--- src/rtl/wb_pkg.sv ---
// ----------------------------------------------------------------------------
// wb_pkg
// Shared constants for the writeback stage: opcode and ALU-op encodings that
// the stage decodes, the rstatus codes it writes on overflow / multdiv
// exception, the pipeline write-source selector, and a helper that maps an
// instruction to its overflow code.
// ----------------------------------------------------------------------------
package wb_pkg;

   localparam logic [4:0] OP_RTYPE = 5'b00000;
   localparam logic [4:0] OP_ADDI  = 5'b00101;
   localparam logic [4:0] OP_JAL   = 5'b00011;
   localparam logic [4:0] OP_SETX  = 5'b10101;

   localparam logic [4:0] ALU_ADD  = 5'b00000;
   localparam logic [4:0] ALU_SUB  = 5'b00001;

   localparam logic [2:0] RS_ADD_OVF  = 3'd1;
   localparam logic [2:0] RS_ADDI_OVF = 3'd2;
   localparam logic [2:0] RS_SUB_OVF  = 3'd3;
   localparam logic [2:0] RS_MUL_EXC  = 3'd4;
   localparam logic [2:0] RS_DIV_EXC  = 3'd5;

   typedef enum logic [2:0] {
      SRC_ALU,
      SRC_LOAD,
      SRC_JAL,
      SRC_SETX,
      SRC_OVF
   } wb_src_e;

   // Returns the rstatus code for an overflow-class instruction, 0 otherwise.
   function automatic logic [2:0] ovf_code(input logic [4:0] opcode,
                                           input logic [4:0] aluop);
      logic [2:0] code;
      code = 3'd0;
      if (opcode == OP_ADDI) begin
         code = RS_ADDI_OVF;
      end else if (opcode == OP_RTYPE) begin
         if (aluop == ALU_ADD) code = RS_ADD_OVF;
         else if (aluop == ALU_SUB) code = RS_SUB_OVF;
      end
      return code;
   endfunction

endpackage

--- src/rtl/wb_pend_fifo.sv ---
// ----------------------------------------------------------------------------
// wb_pend_fifo
// Circular buffer of pending multdiv results {valid, rd, data}. An entry whose
// valid bit has been cleared by a squash keeps its slot; it is discarded when
// it is popped from the head.
//
// Ports:
//   clock, reset         system clock, synchronous active-high reset
//   push_i, push_rd_i,   enqueue request and payload (ignored when full)
//   push_data_i
//   pop_i                dequeue head (ignored when empty)
//   squash_i, squash_rd_i  invalidate every stored entry targeting squash_rd_i
//   full_o, empty_o      occupancy flags from registered state
//   count_o              occupancy
//   head_valid_o, head_rd_o, head_data_o  head entry (valid only if not empty)
// ----------------------------------------------------------------------------
module wb_pend_fifo #(
   parameter int DEPTH = 2,
   parameter int AW    = 5,
   parameter int DW    = 32,
   parameter int CW    = $clog2(DEPTH) + 1
) (
   input  logic          clock,
   input  logic          reset,
   input  logic          push_i,
   input  logic [AW-1:0] push_rd_i,
   input  logic [DW-1:0] push_data_i,
   input  logic          pop_i,
   input  logic          squash_i,
   input  logic [AW-1:0] squash_rd_i,
   output logic          full_o,
   output logic          empty_o,
   output logic [CW-1:0] count_o,
   output logic          head_valid_o,
   output logic [AW-1:0] head_rd_o,
   output logic [DW-1:0] head_data_o
);

   localparam int PW = (DEPTH > 1) ? $clog2(DEPTH) : 1;

   logic [DEPTH-1:0] vld_q;
   logic [AW-1:0]    rd_q   [DEPTH];
   logic [DW-1:0]    data_q [DEPTH];
   logic [PW-1:0]    rptr_q, wptr_q;
   logic [CW-1:0]    cnt_q;
   logic             do_push, do_pop;

   assign full_o  = (cnt_q == CW'(DEPTH));
   assign empty_o = (cnt_q == '0);
   assign count_o = cnt_q;

   assign do_push = push_i & ~full_o;
   assign do_pop  = pop_i & ~empty_o;

   assign head_valid_o = ~empty_o & vld_q[rptr_q];
   assign head_rd_o    = rd_q[rptr_q];
   assign head_data_o  = data_q[rptr_q];

   function automatic logic [PW-1:0] ptr_inc(input logic [PW-1:0] p);
      return (p == PW'(DEPTH - 1)) ? '0 : p + 1'b1;
   endfunction

   always_ff @(posedge clock) begin
      if (reset) begin
         vld_q  <= '0;
         rptr_q <= '0;
         wptr_q <= '0;
         cnt_q  <= '0;
      end else begin
         // Free slots always hold vld=0, so squash can scan every slot.
         for (int i = 0; i < DEPTH; i++) begin
            if (squash_i && vld_q[i] && (rd_q[i] == squash_rd_i)) vld_q[i] <= 1'b0;
         end
         if (do_pop) begin
            vld_q[rptr_q] <= 1'b0;
            rptr_q        <= ptr_inc(rptr_q);
         end
         // The push slot is free, so it never collides with a squash or pop.
         if (do_push) begin
            vld_q[wptr_q] <= 1'b1;
            wptr_q        <= ptr_inc(wptr_q);
         end
         case ({do_push, do_pop})
            2'b10:   cnt_q <= cnt_q + 1'b1;
            2'b01:   cnt_q <= cnt_q - 1'b1;
            default: cnt_q <= cnt_q;
         endcase
      end
   end

   // Payload storage needs no reset; vld_q qualifies it.
   always_ff @(posedge clock) begin
      if (do_push) begin
         rd_q[wptr_q]   <= push_rd_i;
         data_q[wptr_q] <= push_data_i;
      end
   end

endmodule

--- src/rtl/writeback_unit.sv ---
// ----------------------------------------------------------------------------
// writeback_unit
// Registered writeback stage. Selects the main pipeline's register write
// (load data, ALU result, jal link, setx target or rstatus overflow code),
// buffers multdiv results in a small pending FIFO, and presents at most one
// register-file write per cycle with one cycle of latency. The pipeline has
// priority; the FIFO drains on cycles without a pipeline write. A pipeline
// write squashes older buffered results to the same register.
//
// Ports:
//   clock, reset            system clock, synchronous active-high reset
//   mw_*                    MEM/WB instruction fields
//   md_valid/md_ready       multdiv result handshake
//   md_is_div, md_exc,      multdiv result payload
//   md_rd, md_result
//   wb_we, wb_rd, wb_data   registered register-file write port
//   pend_count              pending-buffer occupancy
// ----------------------------------------------------------------------------
module writeback_unit
   import wb_pkg::*;
#(
   parameter int DATA_W      = 32,
   parameter int REG_AW      = 5,
   parameter int OP_W        = 5,
   parameter int PEND_DEPTH  = 2,
   parameter int RSTATUS_REG = 30,
   parameter int RA_REG      = 31
) (
   input  logic                        clock,
   input  logic                        reset,
   input  logic                        mw_valid,
   input  logic                        mw_we,
   input  logic                        mw_load,
   input  logic [OP_W-1:0]             mw_opcode,
   input  logic [OP_W-1:0]             mw_aluop,
   input  logic                        mw_ovf,
   input  logic [REG_AW-1:0]           mw_rd,
   input  logic [DATA_W-1:0]           mw_alu_out,
   input  logic [DATA_W-1:0]           mw_dmem_q,
   input  logic [DATA_W-1:0]           mw_pc_next,
   input  logic [DATA_W-1:0]           mw_target,
   input  logic                        md_valid,
   output logic                        md_ready,
   input  logic                        md_is_div,
   input  logic                        md_exc,
   input  logic [REG_AW-1:0]           md_rd,
   input  logic [DATA_W-1:0]           md_result,
   output logic                        wb_we,
   output logic [REG_AW-1:0]           wb_rd,
   output logic [DATA_W-1:0]           wb_data,
   output logic [$clog2(PEND_DEPTH):0] pend_count
);

   localparam int CW = $clog2(PEND_DEPTH) + 1;

   wb_src_e           src;
   logic [2:0]        code;
   logic              is_setx, is_jal;
   logic [REG_AW-1:0] sel_rd;
   logic [DATA_W-1:0] sel_data;
   logic              pipe_wr;

   logic              md_push;
   logic [REG_AW-1:0] md_push_rd;
   logic [DATA_W-1:0] md_push_data;
   logic              fifo_full, fifo_empty;
   logic              head_valid;
   logic [REG_AW-1:0] head_rd;
   logic [DATA_W-1:0] head_data;

   // ---- pipeline write selection (priority order) ----
   assign code    = ovf_code(mw_opcode, mw_aluop);
   assign is_setx = (mw_opcode == OP_SETX);
   assign is_jal  = (mw_opcode == OP_JAL);

   always_comb begin
      src = SRC_ALU;
      if (is_setx)                       src = SRC_SETX;
      else if ((code != 3'd0) && mw_ovf) src = SRC_OVF;
      else if (is_jal && mw_we)          src = SRC_JAL;
      else if (mw_load)                  src = SRC_LOAD;
   end

   always_comb begin
      sel_rd   = mw_rd;
      sel_data = mw_alu_out;
      case (src)
         SRC_SETX: begin
            sel_rd   = REG_AW'(RSTATUS_REG);
            sel_data = mw_target;
         end
         SRC_OVF: begin
            sel_rd   = REG_AW'(RSTATUS_REG);
            sel_data = {{(DATA_W-3){1'b0}}, code};
         end
         SRC_JAL: begin
            sel_rd   = REG_AW'(RA_REG);
            sel_data = mw_pc_next;
         end
         SRC_LOAD: sel_data = mw_dmem_q;
         default:  sel_data = mw_alu_out;
      endcase
   end

   // setx writes rstatus even when the decoder left mw_we low.
   assign pipe_wr = mw_valid & (mw_we | is_setx) & (sel_rd != '0);

   // ---- multdiv enqueue ----
   // Exceptions are rewritten to an rstatus write; r0 results are accepted
   // by the handshake but never stored.
   assign md_ready     = ~fifo_full;
   assign md_push      = md_valid & md_ready & (md_exc | (md_rd != '0));
   assign md_push_rd   = md_exc ? REG_AW'(RSTATUS_REG) : md_rd;
   assign md_push_data = md_exc ? {{(DATA_W-3){1'b0}}, (md_is_div ? RS_DIV_EXC : RS_MUL_EXC)}
                                : md_result;

   wb_pend_fifo #(
      .DEPTH (PEND_DEPTH),
      .AW    (REG_AW),
      .DW    (DATA_W),
      .CW    (CW)
   ) u_pend (
      .clock        (clock),
      .reset        (reset),
      .push_i       (md_push),
      .push_rd_i    (md_push_rd),
      .push_data_i  (md_push_data),
      .pop_i        (~pipe_wr),
      .squash_i     (pipe_wr),
      .squash_rd_i  (sel_rd),
      .full_o       (fifo_full),
      .empty_o      (fifo_empty),
      .count_o      (pend_count),
      .head_valid_o (head_valid),
      .head_rd_o    (head_rd),
      .head_data_o  (head_data)
   );

   // ---- registered write port ----
   // A squashed head still pops, but produces no write that cycle.
   always_ff @(posedge clock) begin
      if (reset) begin
         wb_we   <= 1'b0;
         wb_rd   <= '0;
         wb_data <= '0;
      end else if (pipe_wr) begin
         wb_we   <= 1'b1;
         wb_rd   <= sel_rd;
         wb_data <= sel_data;
      end else if (!fifo_empty && head_valid) begin
         wb_we   <= 1'b1;
         wb_rd   <= head_rd;
         wb_data <= head_data;
      end else begin
         wb_we   <= 1'b0;
      end
   end

endmodule

--- config.mk ---
export PLATFORM = ihp-sg13g2
export DESIGN_NAME = writeback_unit
export DESIGN_NICKNAME = d
export VERILOG_FILES = /design/src/rtl/wb_pkg.sv /design/src/rtl/wb_pend_fifo.sv /design/src/rtl/writeback_unit.sv
export SDC_FILE = /design/constraint.sdc
export NUM_CORES = 1
export LEC_CHECK = 0
export BUFFER_PORTS_ARGS = -buffer_cell sg13g2_buf_2
export CAP_MARGIN = 10
export CORE_AREA = 18 18 258 142
export DETAILED_ROUTE_END_ITERATION = 6
export DIE_AREA = 0 0 276 160
export GPL_TIMING_DRIVEN = 0
export HOLD_SLACK_MARGIN = 0.06
export PLACE_DENSITY = 0.78
export SLEW_MARGIN = 20
export SYNTH_ARGS = -nofsm -noshare
export SYNTH_HDL_FRONTEND = slang
export SYNTH_SLANG_ARGS = --single-unit
--- constraint.sdc ---
create_clock -name clock -period 1.23 [get_ports clock]
set_input_delay 0.123 -clock clock [delete_from_list [all_inputs] [get_ports clock]]
set_output_delay 0.123 -clock clock [all_outputs]
set_load 0.005 [all_outputs]
==> metrics.md, run 1 <==
| Metric | Value |
|---|---|
| Result of the run | `finished with violations` |
| Violated checks | `max-fanout violations, negative setup slack` |
| Pwr per Cell Area | `700 nW/um^2` |
| Worst-margin pin slew | `0.357 ns` |
| Ordered list of cells on the worst path | `buf_1 -> buf_1 -> buf_1 -> nor2b_1 -> a21oi_1 -> o21ai_1 -> nand2_1 -> a21oi_1` |
| Highest ir drop seen on vdd | `12.0 mV` |
| Top-level I/O count | `230` |
| Sequential share of power | `0.455` |
| Fill cell total of the finished layout | `1383` |
| Number of vias in the routed layout | `7794` |
| Global-route congestion overflow total | `0` |
| Most crowded layer after global routing | `Metal2` |
| Fraction of layout instances using a drive strength above 1 | `0.299` |
| Metal2 Track Usage GR | `0.257` |
| Crit-path most repeated cell | `sg13g2_buf_1` |
| Share of power burned in the clock network | `0.405` |
| Worst-case clock skew | `0.0219 ns` |
| Sw Ratio | `0.202` |
| Overall power of the completed layout | `0.0134 W` |
| Number of distinct library cells after synthesis | `32` |
| Number of failing hold endpoints at the final stage | `0` |
| Relative slew slack | `0.858` |
| TritonCTS buffer count | `49` |
| Internal cell power | `0.0107 W` |
| Clock Path Buffers | `3` |
| GPL Wtd Cong | `0.606` |
| Area Growth Syn to Fin | `50.3%` |
| Root Driver | `sg13g2_buf_8` |
| Pins over their fanout limit | `1` |
| Tap cells | `0` |
| Number of violations of the max-capacitance limit | `0` |
| Biggest area contributors in the synthesized netlist | `sg13g2_dfrbpq_1 46%, sg13g2_mux2_1 9.8%, sg13g2_a21oi_1 7.6%` |
| Die Area | `44200 sq um` |
| Count of final setup violators | `1` |
| Horizontal die dimension | `276 um` |
| Antenna violations before repair | `0` |
| Metal3 Use GR | `0.213` |
| Final ANT Viol Nets | `0` |
| Largest net degree at the start of global routing | `17` |
| Synthesized instance count | `818` |
| Detailed Route WL | `41700 um` |
| Final antenna diode count | `0` |
| Worst Setup Slack post-DPL | `-0.648 ns` |
| Wirelength per Cell | `31.1 um` |
| Tightest Hold Check Type | `primary input to register` |
| CTS sink cnt | `119` |
| Overall track demand over capacity in global routing | `0.117` |
| Combinational fraction of design power | `0.141` |
| Seq cells post-synth | `119` |
| GR Metal4 Demand/Resource | `0.00275` |
| Setup slack of the critical path after layout | `-0.00549 ns` |
| Setup repair after global routing missed its margin | `true` |
| Area of all placed cells without fillers | `19200 sq um` |
| Top achievable clock speed | `809 MHz` |
| CP Capture Type | `register` |
| Leading register cell type out of synthesis | `sg13g2_dfrbpq_1` |
| Multi-input gate area | `6370 sq um` |
| Sequential share of the synthesized area | `0.456` |
| P_sw | `0.00271 W` |
| Yosys warns | `1` |
| Standard-cell row count | `32` |
| Largest area contributor in the synthesized netlist | `sg13g2_dfrbpq_1` |
| Period Utilization, post-route | `1.00` |
| Cell with the largest stage delay on the worst path | `sg13g2_dfrbpq_2` |
| CP max FO | `8` |
| Sequential standard cell area | `5840 sq um` |
| List of most frequent post-synthesis cells | `120 x sg13g2_nand2_1, 119 x sg13g2_dfrbpq_1, 107 x sg13g2_a21oi_1, 102 x sg13g2_nor2b_1, 92 x sg13g2_o21ai_1` |
| Chip height | `160 um` |
| Critical path class | `register to register` |
| Max-slew violation count | `0` |
| Share of the synthesized area in the top cell type | `0.456` |
| Depth of the CTS H-tree | `5` |
| Number of violations reported at the end of detailed-routing iteration 0 | `452` |
| Min Clock Period, post-route | `1.24 ns` |
| Core box area | `29000 sq um` |
| IO buf count | `226` |
| Data required time of the critical path | `1.47 ns` |
| Area of placed instances | `16100 sq um` |
| Detailed-placement wirelength estimate | `31300 um` |
| Launching element type of the critical path | `register` |
| Final-stage net count | `1524` |
| Reg clk slew, reported paths | `0.03 ns` |
| Avg Cell Area, Syn | `15.6 sq um` |
| Number of global-route vias before repair | `8163` |
| Most instantiated library cell after synthesis | `sg13g2_nand2_1` |
| Vias per cell | `5.81` |
| Post-Route Hold Slack | `0.0733 ns` |
| Detailed Routing Iterations Pass 1 | `5` |
| Final cell utilization of the core | `0.663` |
| Initial cell density of the core | `0.441` |
| First-pass GRT wire length | `58800 um` |
| Crit path arrival time | `1.48 ns` |
| Delay of the slowest critical-path stage | `0.20 ns` |
| Clock Latency Late Sink | `0.38 ns` |
| Post-synthesis instance area | `12800 sq um` |
| Clock tree from TritonCTS | `built` |
| Leakage power | `778 nW` |
| DRC | `0` |
==> worst paths after layout <==
check | startpoint | end | slack, ns | cells after the start
hold reg to reg | u_pend.data_q[0][0] | u_pend.data_q[0][0] | 0.28 | 2
setup / recovery | register | wb_data[25] | -0.005 | 8
setup reg to reg | register | wb_data[25] | -0.005 | 8
hold / removal | mw_pc_next[16] | wb_data[16] | 0.07 | 5
==> worst max-delay path, delay by kind of cell (launching register included) <==
kind,cells,cell delay (ns)
AO/OA/AOI/OAI,3,0.37
buffers and inverters,3,0.35
flip-flops,1,0.20
AND/OR/NAND/NOR,2,0.20
==> cells by family after synthesis <==
group                  after synthesis  share of synthesized area
AND/OR/NAND/NOR                    301                      0.200
other                                1                   0.000568
XOR/XNOR                             4                    0.00454
buffers and inverters               81                     0.0586
flip-flops                         119                      0.456
multiplexers                        69                     0.0980
AO/OA/AOI/OAI                      243                      0.182
==> metal layers <==
layer / part of all wire / wire length [um]
Metal2: 0.47 / 19600
Metal3: 0.49 / 20400
Metal4: 0.038 / 1580
Metal5: 0.00082 / 34
==> flip-flops by register name, indices dropped and copies added (netlist names), named ones only <==
register	flops
u_pend.wptr_q	1
u_pend.data_q	64
u_pend.rptr_q	1
wb_data	32
u_pend.count_o	2
wb_rd	5
u_pend.rd_q	10
u_pend.vld_q	2
wb_we	1
==> power groups by stage <==
| stage | clock network [W] | logic, W | registers [W] |
|---|---|---|---|
| 2_1_floorplan | 0 | 0.000942 | 0.00604 |
| 3_3_place_gp | 0 | 0.00148 | 0.00609 |
| 3_5_place_dp | 0 | 0.00156 | 0.00611 |
| 4_1_cts | 0.00541 | 0.00174 | 0.00608 |
| 5_1_grt | 0.00563 | 0.00203 | 0.00614 |
| 6_report | 0.00544 | 0.00189 | 0.00611 |
==> layout by cell type (no fill, tap or decap), drive strengths merged <==
cell type	instances
tiehi	119
a21oi	107
or4	1
nor3	9
nand4	5
xnor2	2
nor2	27
xor2	2
dlygate4sd3	39
a21o	1
or2	3
nand2b	3
a221oi	10
nor4	9
nand2	120
mux2	69
and3	6
and4	1
dfrbpq	119
nor2b	104
inv	19
nand3	8
buf	429
and2	5
a22oi	33
o21ai	92
==> per-stage QoR <==
step | instances | setup TNS [ns]
floorplan | 936 | 0
global placement | 1162 | -20.53
detailed placement | 1223 | -54.94
CTS | 1327 | 0
global route | 1342 | -0.256
finish | 1342 | -0.00549
==> what timing repair did <==
item	CTS	global route
setup buffers	11	16
endpoints found under the setup margin	108	87
hold buffers	37	2
pin swaps	10	27
resized for setup	86	62
endpoints found under the hold margin	72	1
==> layout make-up <==
| cell class | instances | area share |
|---|---|---|
| Clock buffer | 49 | 0.0783 |
| Timing Repair Buffer | 353 | 0.195 |
| Buffer | 66 | 0.0407 |
| Inverter | 10 | 0.00293 |
| Multi-Input combinational cell | 617 | 0.332 |
| Clock inverter | 9 | 0.00255 |
| Sequential cell | 119 | 0.304 |
| Tie cell | 119 | 0.0450 |
(Power assumes the default switching activity.)
==> inputs of run 2 (changes only) <==
- MAX_ROUTING_LAYER: default -> Metal4
==> metrics.md, run 2 (synthesis results as in run 1) <==
| Metric | Value |
|---|---|
| Largest regs | `u_pend.data_q (64), wb_data (32), u_pend.rd_q (10)` |
| Clock tree from TritonCTS | `built` |
| Largest net degree at the start of global routing | `17 (unchanged)` |
| Top achievable clock speed | `769 MHz (-4.9%)` |
| CP Capture Type | `register` |
| Leakage power | `778 nW (about the same)` |
| P_sw | `0.00276 W (+1.8%)` |
| Period Utilization, post-route | `1.06 (+0.0522)` |
| Max-slew violation count | `0 (unchanged)` |
| Overall track demand over capacity in global routing | `0.162 (+0.0452)` |
| Sequential standard cell area | `5840 sq um (unchanged)` |
| Detailed Routing Iterations Pass 1 | `5 (unchanged)` |
| Die Area | `44200 sq um (unchanged)` |
| Sequential share of power | `0.455 (about the same)` |
| Highest ir drop seen on vdd | `13.2 mV (+10%)` |
| Root Driver | `sg13g2_buf_8` |
| Chip height | `160 um (unchanged)` |
| First-pass GRT wire length | `58900 um (+0.15%)` |
| Setup repair after global routing missed its margin | `true` |
| Violated checks | `max-fanout violations, negative setup slack` |
| Number of violations of the max-capacitance limit | `0 (unchanged)` |
| Most common cell after layout, fill and taps aside | `sg13g2_buf_2` |
| Clock Path Buffers | `3 (unchanged)` |
| Number of failing hold endpoints at the final stage | `0 (unchanged)` |
| Final ANT Viol Nets | `0 (unchanged)` |
| Count of final setup violators | `5 (+4)` |
| Worst-case clock skew | `0.0123 ns (-0.00952 ns)` |
| Vias per cell | `5.89 (+1.4%)` |
| Depth of the CTS H-tree | `5 (unchanged)` |
| Number of violations reported at the end of detailed-routing iteration 0 | `562 (+24%)` |
| Standard-cell row count | `32 (unchanged)` |
| Pwr per Cell Area | `702 nW/um^2 (+0.26%)` |
| Reg clk slew, reported paths | `0.03 ns (about the same)` |
| Global-route congestion overflow total | `0 (unchanged)` |
| Fraction of layout instances using a drive strength above 1 | `0.297 (-0.00179)` |
| Result of the run | `finished with violations` |
| Share of power burned in the clock network | `0.405 (about the same)` |
| GPL Wtd Cong | `0.763 (+26%)` |
| Tap cells | `0 (unchanged)` |
| Area of all placed cells without fillers | `19200 sq um (about the same)` |
| Data required time of the critical path | `1.45 ns (-0.02 ns)` |
| Clock Latency Late Sink | `0.37 ns (about the same)` |
| Detailed-placement wirelength estimate | `31300 um (unchanged)` |
| Number of flip-flops in the largest register | `64 (unchanged)` |
| TritonCTS buffer count | `49 (unchanged)` |
| Area Growth Syn to Fin | `50.4% (about the same)` |
| IO buf count | `226 (unchanged)` |
| Highest-count cells in the layout ignoring fill and taps | `256 x sg13g2_buf_2, 119 x sg13g2_tiehi, 114 x sg13g2_dfrbpq_1` |
| Setup slack of the critical path after layout | `-0.0697 ns (-0.0642 ns)` |
| Number of vias in the routed layout | `7893 (+1.3%)` |
| Relative slew slack | `0.855 (-0.00221)` |
| Tightest Hold Check Type | `primary input to register` |
| Detailed Route WL | `43000 um (+3.2%)` |
| Fill cell total of the finished layout | `1380 (-0.22%)` |
| Antenna violations before repair | `0 (unchanged)` |
| Min Clock Period, post-route | `1.30 ns (+0.0642 ns)` |
| Wirelength per Cell | `32.1 um (+3.4%)` |
| Combinational fraction of design power | `0.140 (about the same)` |
| Critical path class | `register to register` |
| Top-level I/O count | `230 (unchanged)` |
| Worst-margin pin slew | `0.363 ns (+0.00554 ns)` |
| Horizontal die dimension | `276 um (unchanged)` |
| Launching element type of the critical path | `register` |
| Core box area | `29000 sq um (unchanged)` |
| Final antenna diode count | `0 (unchanged)` |
| Multi-input gate area | `6350 sq um (-0.34%)` |
| Internal cell power | `0.0107 W (about the same)` |
| Sw Ratio | `0.205 (+0.00291)` |
| Pins over their fanout limit | `1 (unchanged)` |
| Crit path arrival time | `1.52 ns (+0.04 ns)` |
| Initial cell density of the core | `0.441 (unchanged)` |
| Largest reg by FF count | `u_pend.data_q` |
| CTS sink cnt | `119 (unchanged)` |
| Post-Route Hold Slack | `0.0692 ns (-0.00413 ns)` |
| Number of global-route vias before repair | `8227 (+0.78%)` |
| Final-stage net count | `1522 (-0.13%)` |
| CP max FO | `8 (unchanged)` |
| DRC | `0 (unchanged)` |
| Final cell utilization of the core | `0.664 (about the same)` |
| Area of placed instances | `16100 sq um (unchanged)` |
-- run 2: metrics by stage --
step | TNS, ns | setup slack, ns | instances | power [W]
2_1_floorplan | 0 | 0.0676 | 936 | 0.00698
3_3_place_gp | -20.53 | -0.263 | 1162 | 0.00757
3_5_place_dp | -54.94 | -0.648 | 1223 | 0.00767
4_1_cts | 0 | 0.000130 | 1327 | 0.0132
5_1_grt | -0.724 | -0.0981 | 1340 | 0.0139
6_report | -0.104 | -0.0697 | 1340 | 0.0135
-- run 2: area by class of cell --
| type | count | share of cell area |
|---|---|---|
| flip-flops and latches | 119 | 0.304 |
| clock inverters | 9 | 0.00255 |
| clock buffers | 49 | 0.0782 |
| tie cells | 119 | 0.0449 |
| repair buffers | 351 | 0.194 |
| plain buffers | 66 | 0.0429 |
| multi-input cells | 617 | 0.330 |
| inverters | 10 | 0.00293 |
-- run 2: metal layers --
| layer | global-route usage | vias to the layer above | wire [um] | part of all wire |
|---|---|---|---|---|
| Metal1 | - | 3869 | - | - |
| Metal2 | 0.257 | 3715 | 20400 | 0.47 |
| Metal3 | 0.213 | 309 | 20800 | 0.48 |
| Metal4 | 0.00275 | 0 | 1870 | 0.043 |
| Metal5 | - | - | 0 | 0 |
-- run 2: worst paths after layout --
path                        from             endpoint  slack (ns)  depth (start not counted)
min                    md_is_div  u_pend.data_q[0][0]        0.07                          3
max                u_pend.rptr_q          wb_data[29]       -0.07                          9
max reg2reg        u_pend.rptr_q          wb_data[29]       -0.07                          9
min reg2reg  u_pend.data_q[0][0]  u_pend.data_q[0][0]        0.29                          2
-- run 2: power by group through the flow --
stage | clock network [W] | registers (W) | logic, W
final | 0.00546 | 0.00613 | 0.00190
after global routing | 0.00565 | 0.00617 | 0.00204
after CTS | 0.00541 | 0.00608 | 0.00174
after detailed placement | 0 | 0.00611 | 0.00156
after global placement | 0 | 0.00609 | 0.00148
after floorplan | 0 | 0.00604 | 0.000942
-- run 2: worst max-delay path, cell delays in order, from the launching register on --
cell	delay, ns
sg13g2_dfrbpq_2	0.19
sg13g2_mux2_1	0.15
sg13g2_nand2_2	0.06
sg13g2_buf_2	0.09
sg13g2_buf_8	0.10
sg13g2_buf_8	0.09
sg13g2_buf_8	0.08
sg13g2_o21ai_1	0.12
sg13g2_nand2_1	0.11
sg13g2_a21oi_1	0.16
-- run 2: what timing repair did --
action	in CTS	in global routing
pin swaps	10	25
resized for setup	86	60
hold buffers	37	1
hold endpoints to repair	72	1
setup buffers	11	15
endpoints found under the setup margin	108	87
==> inputs of run 3 (changes only) <==
- BUFFER_PORTS_ARGS: -buffer_cell sg13g2_buf_2 -> default
- CELL_PAD_IN_SITES_DETAIL_PLACEMENT: default -> 0
- CELL_PAD_IN_SITES_GLOBAL_PLACEMENT: default -> 1
- DONT_BUFFER_PORTS: default -> 1
- PLACE_DENSITY: 0.78 -> 0.84
==> metrics.md, run 3 (synthesis results as in run 1) <==
| Metric | Value |
|---|---|
| Largest reg by FF count | `u_pend.data_q` |
| Reg clk slew, reported paths | `0.03 ns (about the same)` |
| Result of the run | `finished with violations` |
| Worst Setup Slack post-DPL | `-0.629 ns (+0.0193 ns)` |
| Period Utilization, post-route | `1.01 (-0.0510)` |
| Min Clock Period, post-route | `1.24 ns (-0.0627 ns)` |
| DRC | `0 (unchanged)` |
| Clock Latency Late Sink | `0.37 ns (about the same)` |
| First-pass GRT wire length | `57800 um (-1.9%)` |
| Cell with the largest stage delay on the worst path | `sg13g2_nor4_1` |
| Root Driver | `sg13g2_buf_8` |
| Die Area | `44200 sq um (unchanged)` |
| Worst-margin pin slew | `0.465 ns (+0.102 ns)` |
| Number of violations of the max-capacitance limit | `0 (unchanged)` |
| Final-stage net count | `1359 (-11%)` |
| Count of final setup violators | `1 (-4)` |
| GPL Wtd Cong | `0.747 (-2.1%)` |
| Area Growth Syn to Fin | `44.5%` |
| Global-route congestion overflow total | `0 (unchanged)` |
| Number of global-route vias before repair | `7650 (-7.0%)` |
| Chip height | `160 um (unchanged)` |
| Violated checks | `max-fanout violations, negative setup slack` |
| Highest-count cells in the layout ignoring fill and taps | `119 x sg13g2_tiehi, 115 x sg13g2_dfrbpq_1, 112 x sg13g2_nand2_1` |
| Number of failing hold endpoints at the final stage | `0 (unchanged)` |
| Largest regs | `u_pend.data_q (64), wb_data (32), u_pend.rd_q (10)` |
| Worst-case clock skew | `0.0199 ns (+0.00759 ns)` |
| CP Capture Type | `register` |
| Initial cell density of the core | `0.441 (unchanged)` |
| Tightest Hold Check Type | `primary input to register` |
| Detailed Route WL | `40400 um (-6.1%)` |
| Wirelength per Cell | `34.3 um (+6.9%)` |
| Depth of the CTS H-tree | `5 (unchanged)` |
| Crit path arrival time | `1.46 ns (-0.06 ns)` |
| Fraction of layout instances using a drive strength above 1 | `0.145 (-0.152)` |
| Number of buffer and inverter stages on the critical path | `3 (-1)` |
| Setup repair after global routing missed its margin | `true` |
| Setup slack of the critical path after layout | `-0.00696 ns (+0.0627 ns)` |
| Final ANT Viol Nets | `0 (unchanged)` |
| Leakage power | `823 nW (+5.8%)` |
| Largest net degree at the start of global routing | `17 (unchanged)` |
| Vias per cell | `6.11 (+3.8%)` |
| CP max FO | `8 (unchanged)` |
| Tap cells | `0 (unchanged)` |
| Critical path class | `primary input to register` |
| Placed cells | `997 (-18%)` |
| Most common cell after layout, fill and taps aside | `sg13g2_tiehi` |
| Pins over their fanout limit | `1 (unchanged)` |
| Relative slew slack | `0.815 (-0.0408)` |
| Data required time of the critical path | `1.46 ns (about the same)` |
| Highest ir drop seen on vdd | `20.4 mV (+54%)` |
| Family of cells with the greatest summed delay on the critical path | `simple AND/OR/NAND/NOR gates` |
| Final antenna diode count | `0 (unchanged)` |
| Max-slew violation count | `0 (unchanged)` |
| Overall track demand over capacity in global routing | `0.163 (+0.000449)` |
| Number of violations reported at the end of detailed-routing iteration 0 | `423 (-25%)` |
| TritonCTS buffer count | `49 (unchanged)` |
| Number of flip-flops in the largest register | `64 (unchanged)` |
| Core box area | `29000 sq um (unchanged)` |
| IO buf count | `0 (-100%)` |
| Ordered list of cells on the worst path | `nor2b_1 -> and4_1 -> buf_1 -> buf_8 -> buf_1 -> nor4_1 -> a221oi_1 -> nor4_2 -> a221oi_1` |
| Detailed Routing Iterations Pass 1 | `7 (+2)` |
| Top achievable clock speed | `808 MHz (+5.1%)` |
| Standard-cell row count | `32 (unchanged)` |
| Clock tree from TritonCTS | `built` |
| Horizontal die dimension | `276 um (unchanged)` |
| Clock Path Buffers | `3 (unchanged)` |
| Cell Count, Final, Fillers Out | `1177 (-12%)` |
| Launching element type of the critical path | `primary input` |
| CTS sink cnt | `119 (unchanged)` |
| Number of vias in the routed layout | `7196 (-8.8%)` |
| Delay of the slowest critical-path stage | `0.37 ns (+0.18 ns)` |
| Top-level I/O count | `230 (unchanged)` |
| Detailed-placement wirelength estimate | `30200 um (-3.6%)` |
| Antenna violations before repair | `0 (unchanged)` |
| Pwr per Cell Area | `722 nW/um^2 (+2.8%)` |
run 3: repair_timing:
action,CTS,global route
resized for setup,84,74
hold buffers,107,0
setup endpoints to repair,113,81
endpoints found under the hold margin,103,0
setup buffers,10,8
pin swaps,9,38
run 3: path summary, 6_finish.rpt:
check,startpoint,endpoint,slack [ns],depth (start not counted)
max,mw_ovf,u_pend.vld_q[1],-0.007,9
min,mw_pc_next[26],wb_data[26],0.06,4
max reg2reg,u_pend.rd_q[1][4],u_pend.vld_q[1],0,7
min reg2reg,u_pend.rd_q[1][3],u_pend.rd_q[1][3],0.29,2
run 3: metrics by stage:
stage	area [sq um]	power (W)	TNS (ns)	hold WS [ns]	util
finish	18500	0.0133	-0.00696	0.0593	0.637
global route	18500	0.0137	-0.278	0.0758	0.637
CTS	17800	0.0131	0	0.0600	0.615
detailed placement	14100	0.00743	-51.62	0.275	0.486
global placement	13600	0.00734	-19.92	0.271	0.471
floorplan	13600	0.00698	0	0.260	-
run 3: routing by layer:
| layer | wire length (um) | track usage |
|---|---|---|
| Metal2 | 18900 | 0.261 |
| Metal5 | 0 | - |
| Metal4 | 1860 | 0.00589 |
| Metal3 | 19600 | 0.209 |
run 3: final cells by class:
| class | count | area [sq um] |
|---|---|---|
| fill | 1408 | 10500 |
| multi-input combinational | 617 | 6340 |
| sequential | 119 | 5840 |
| timing repair buffer | 186 | 2860 |
| clock buffer | 49 | 1500 |
| buffer | 68 | 945 |
| tie | 119 | 864 |
| inverter | 10 | 59.9 |
| clock inverter | 9 | 49.0 |
run 3: power by group:
part	internal (W)	switching, W	total (W)
Combinational	0.000934	0.000839	0.00177
Clock	0.00387	0.00156	0.00543
Sequential	0.00589	0.000225	0.00612
run 3: tightest hold or removal path, cell delays in order:
cell and delay (ns):
sg13g2_a22oi_1 0.08, sg13g2_o21ai_1 0.06, sg13g2_nand2_1 0.06, sg13g2_a21oi_1 0.06
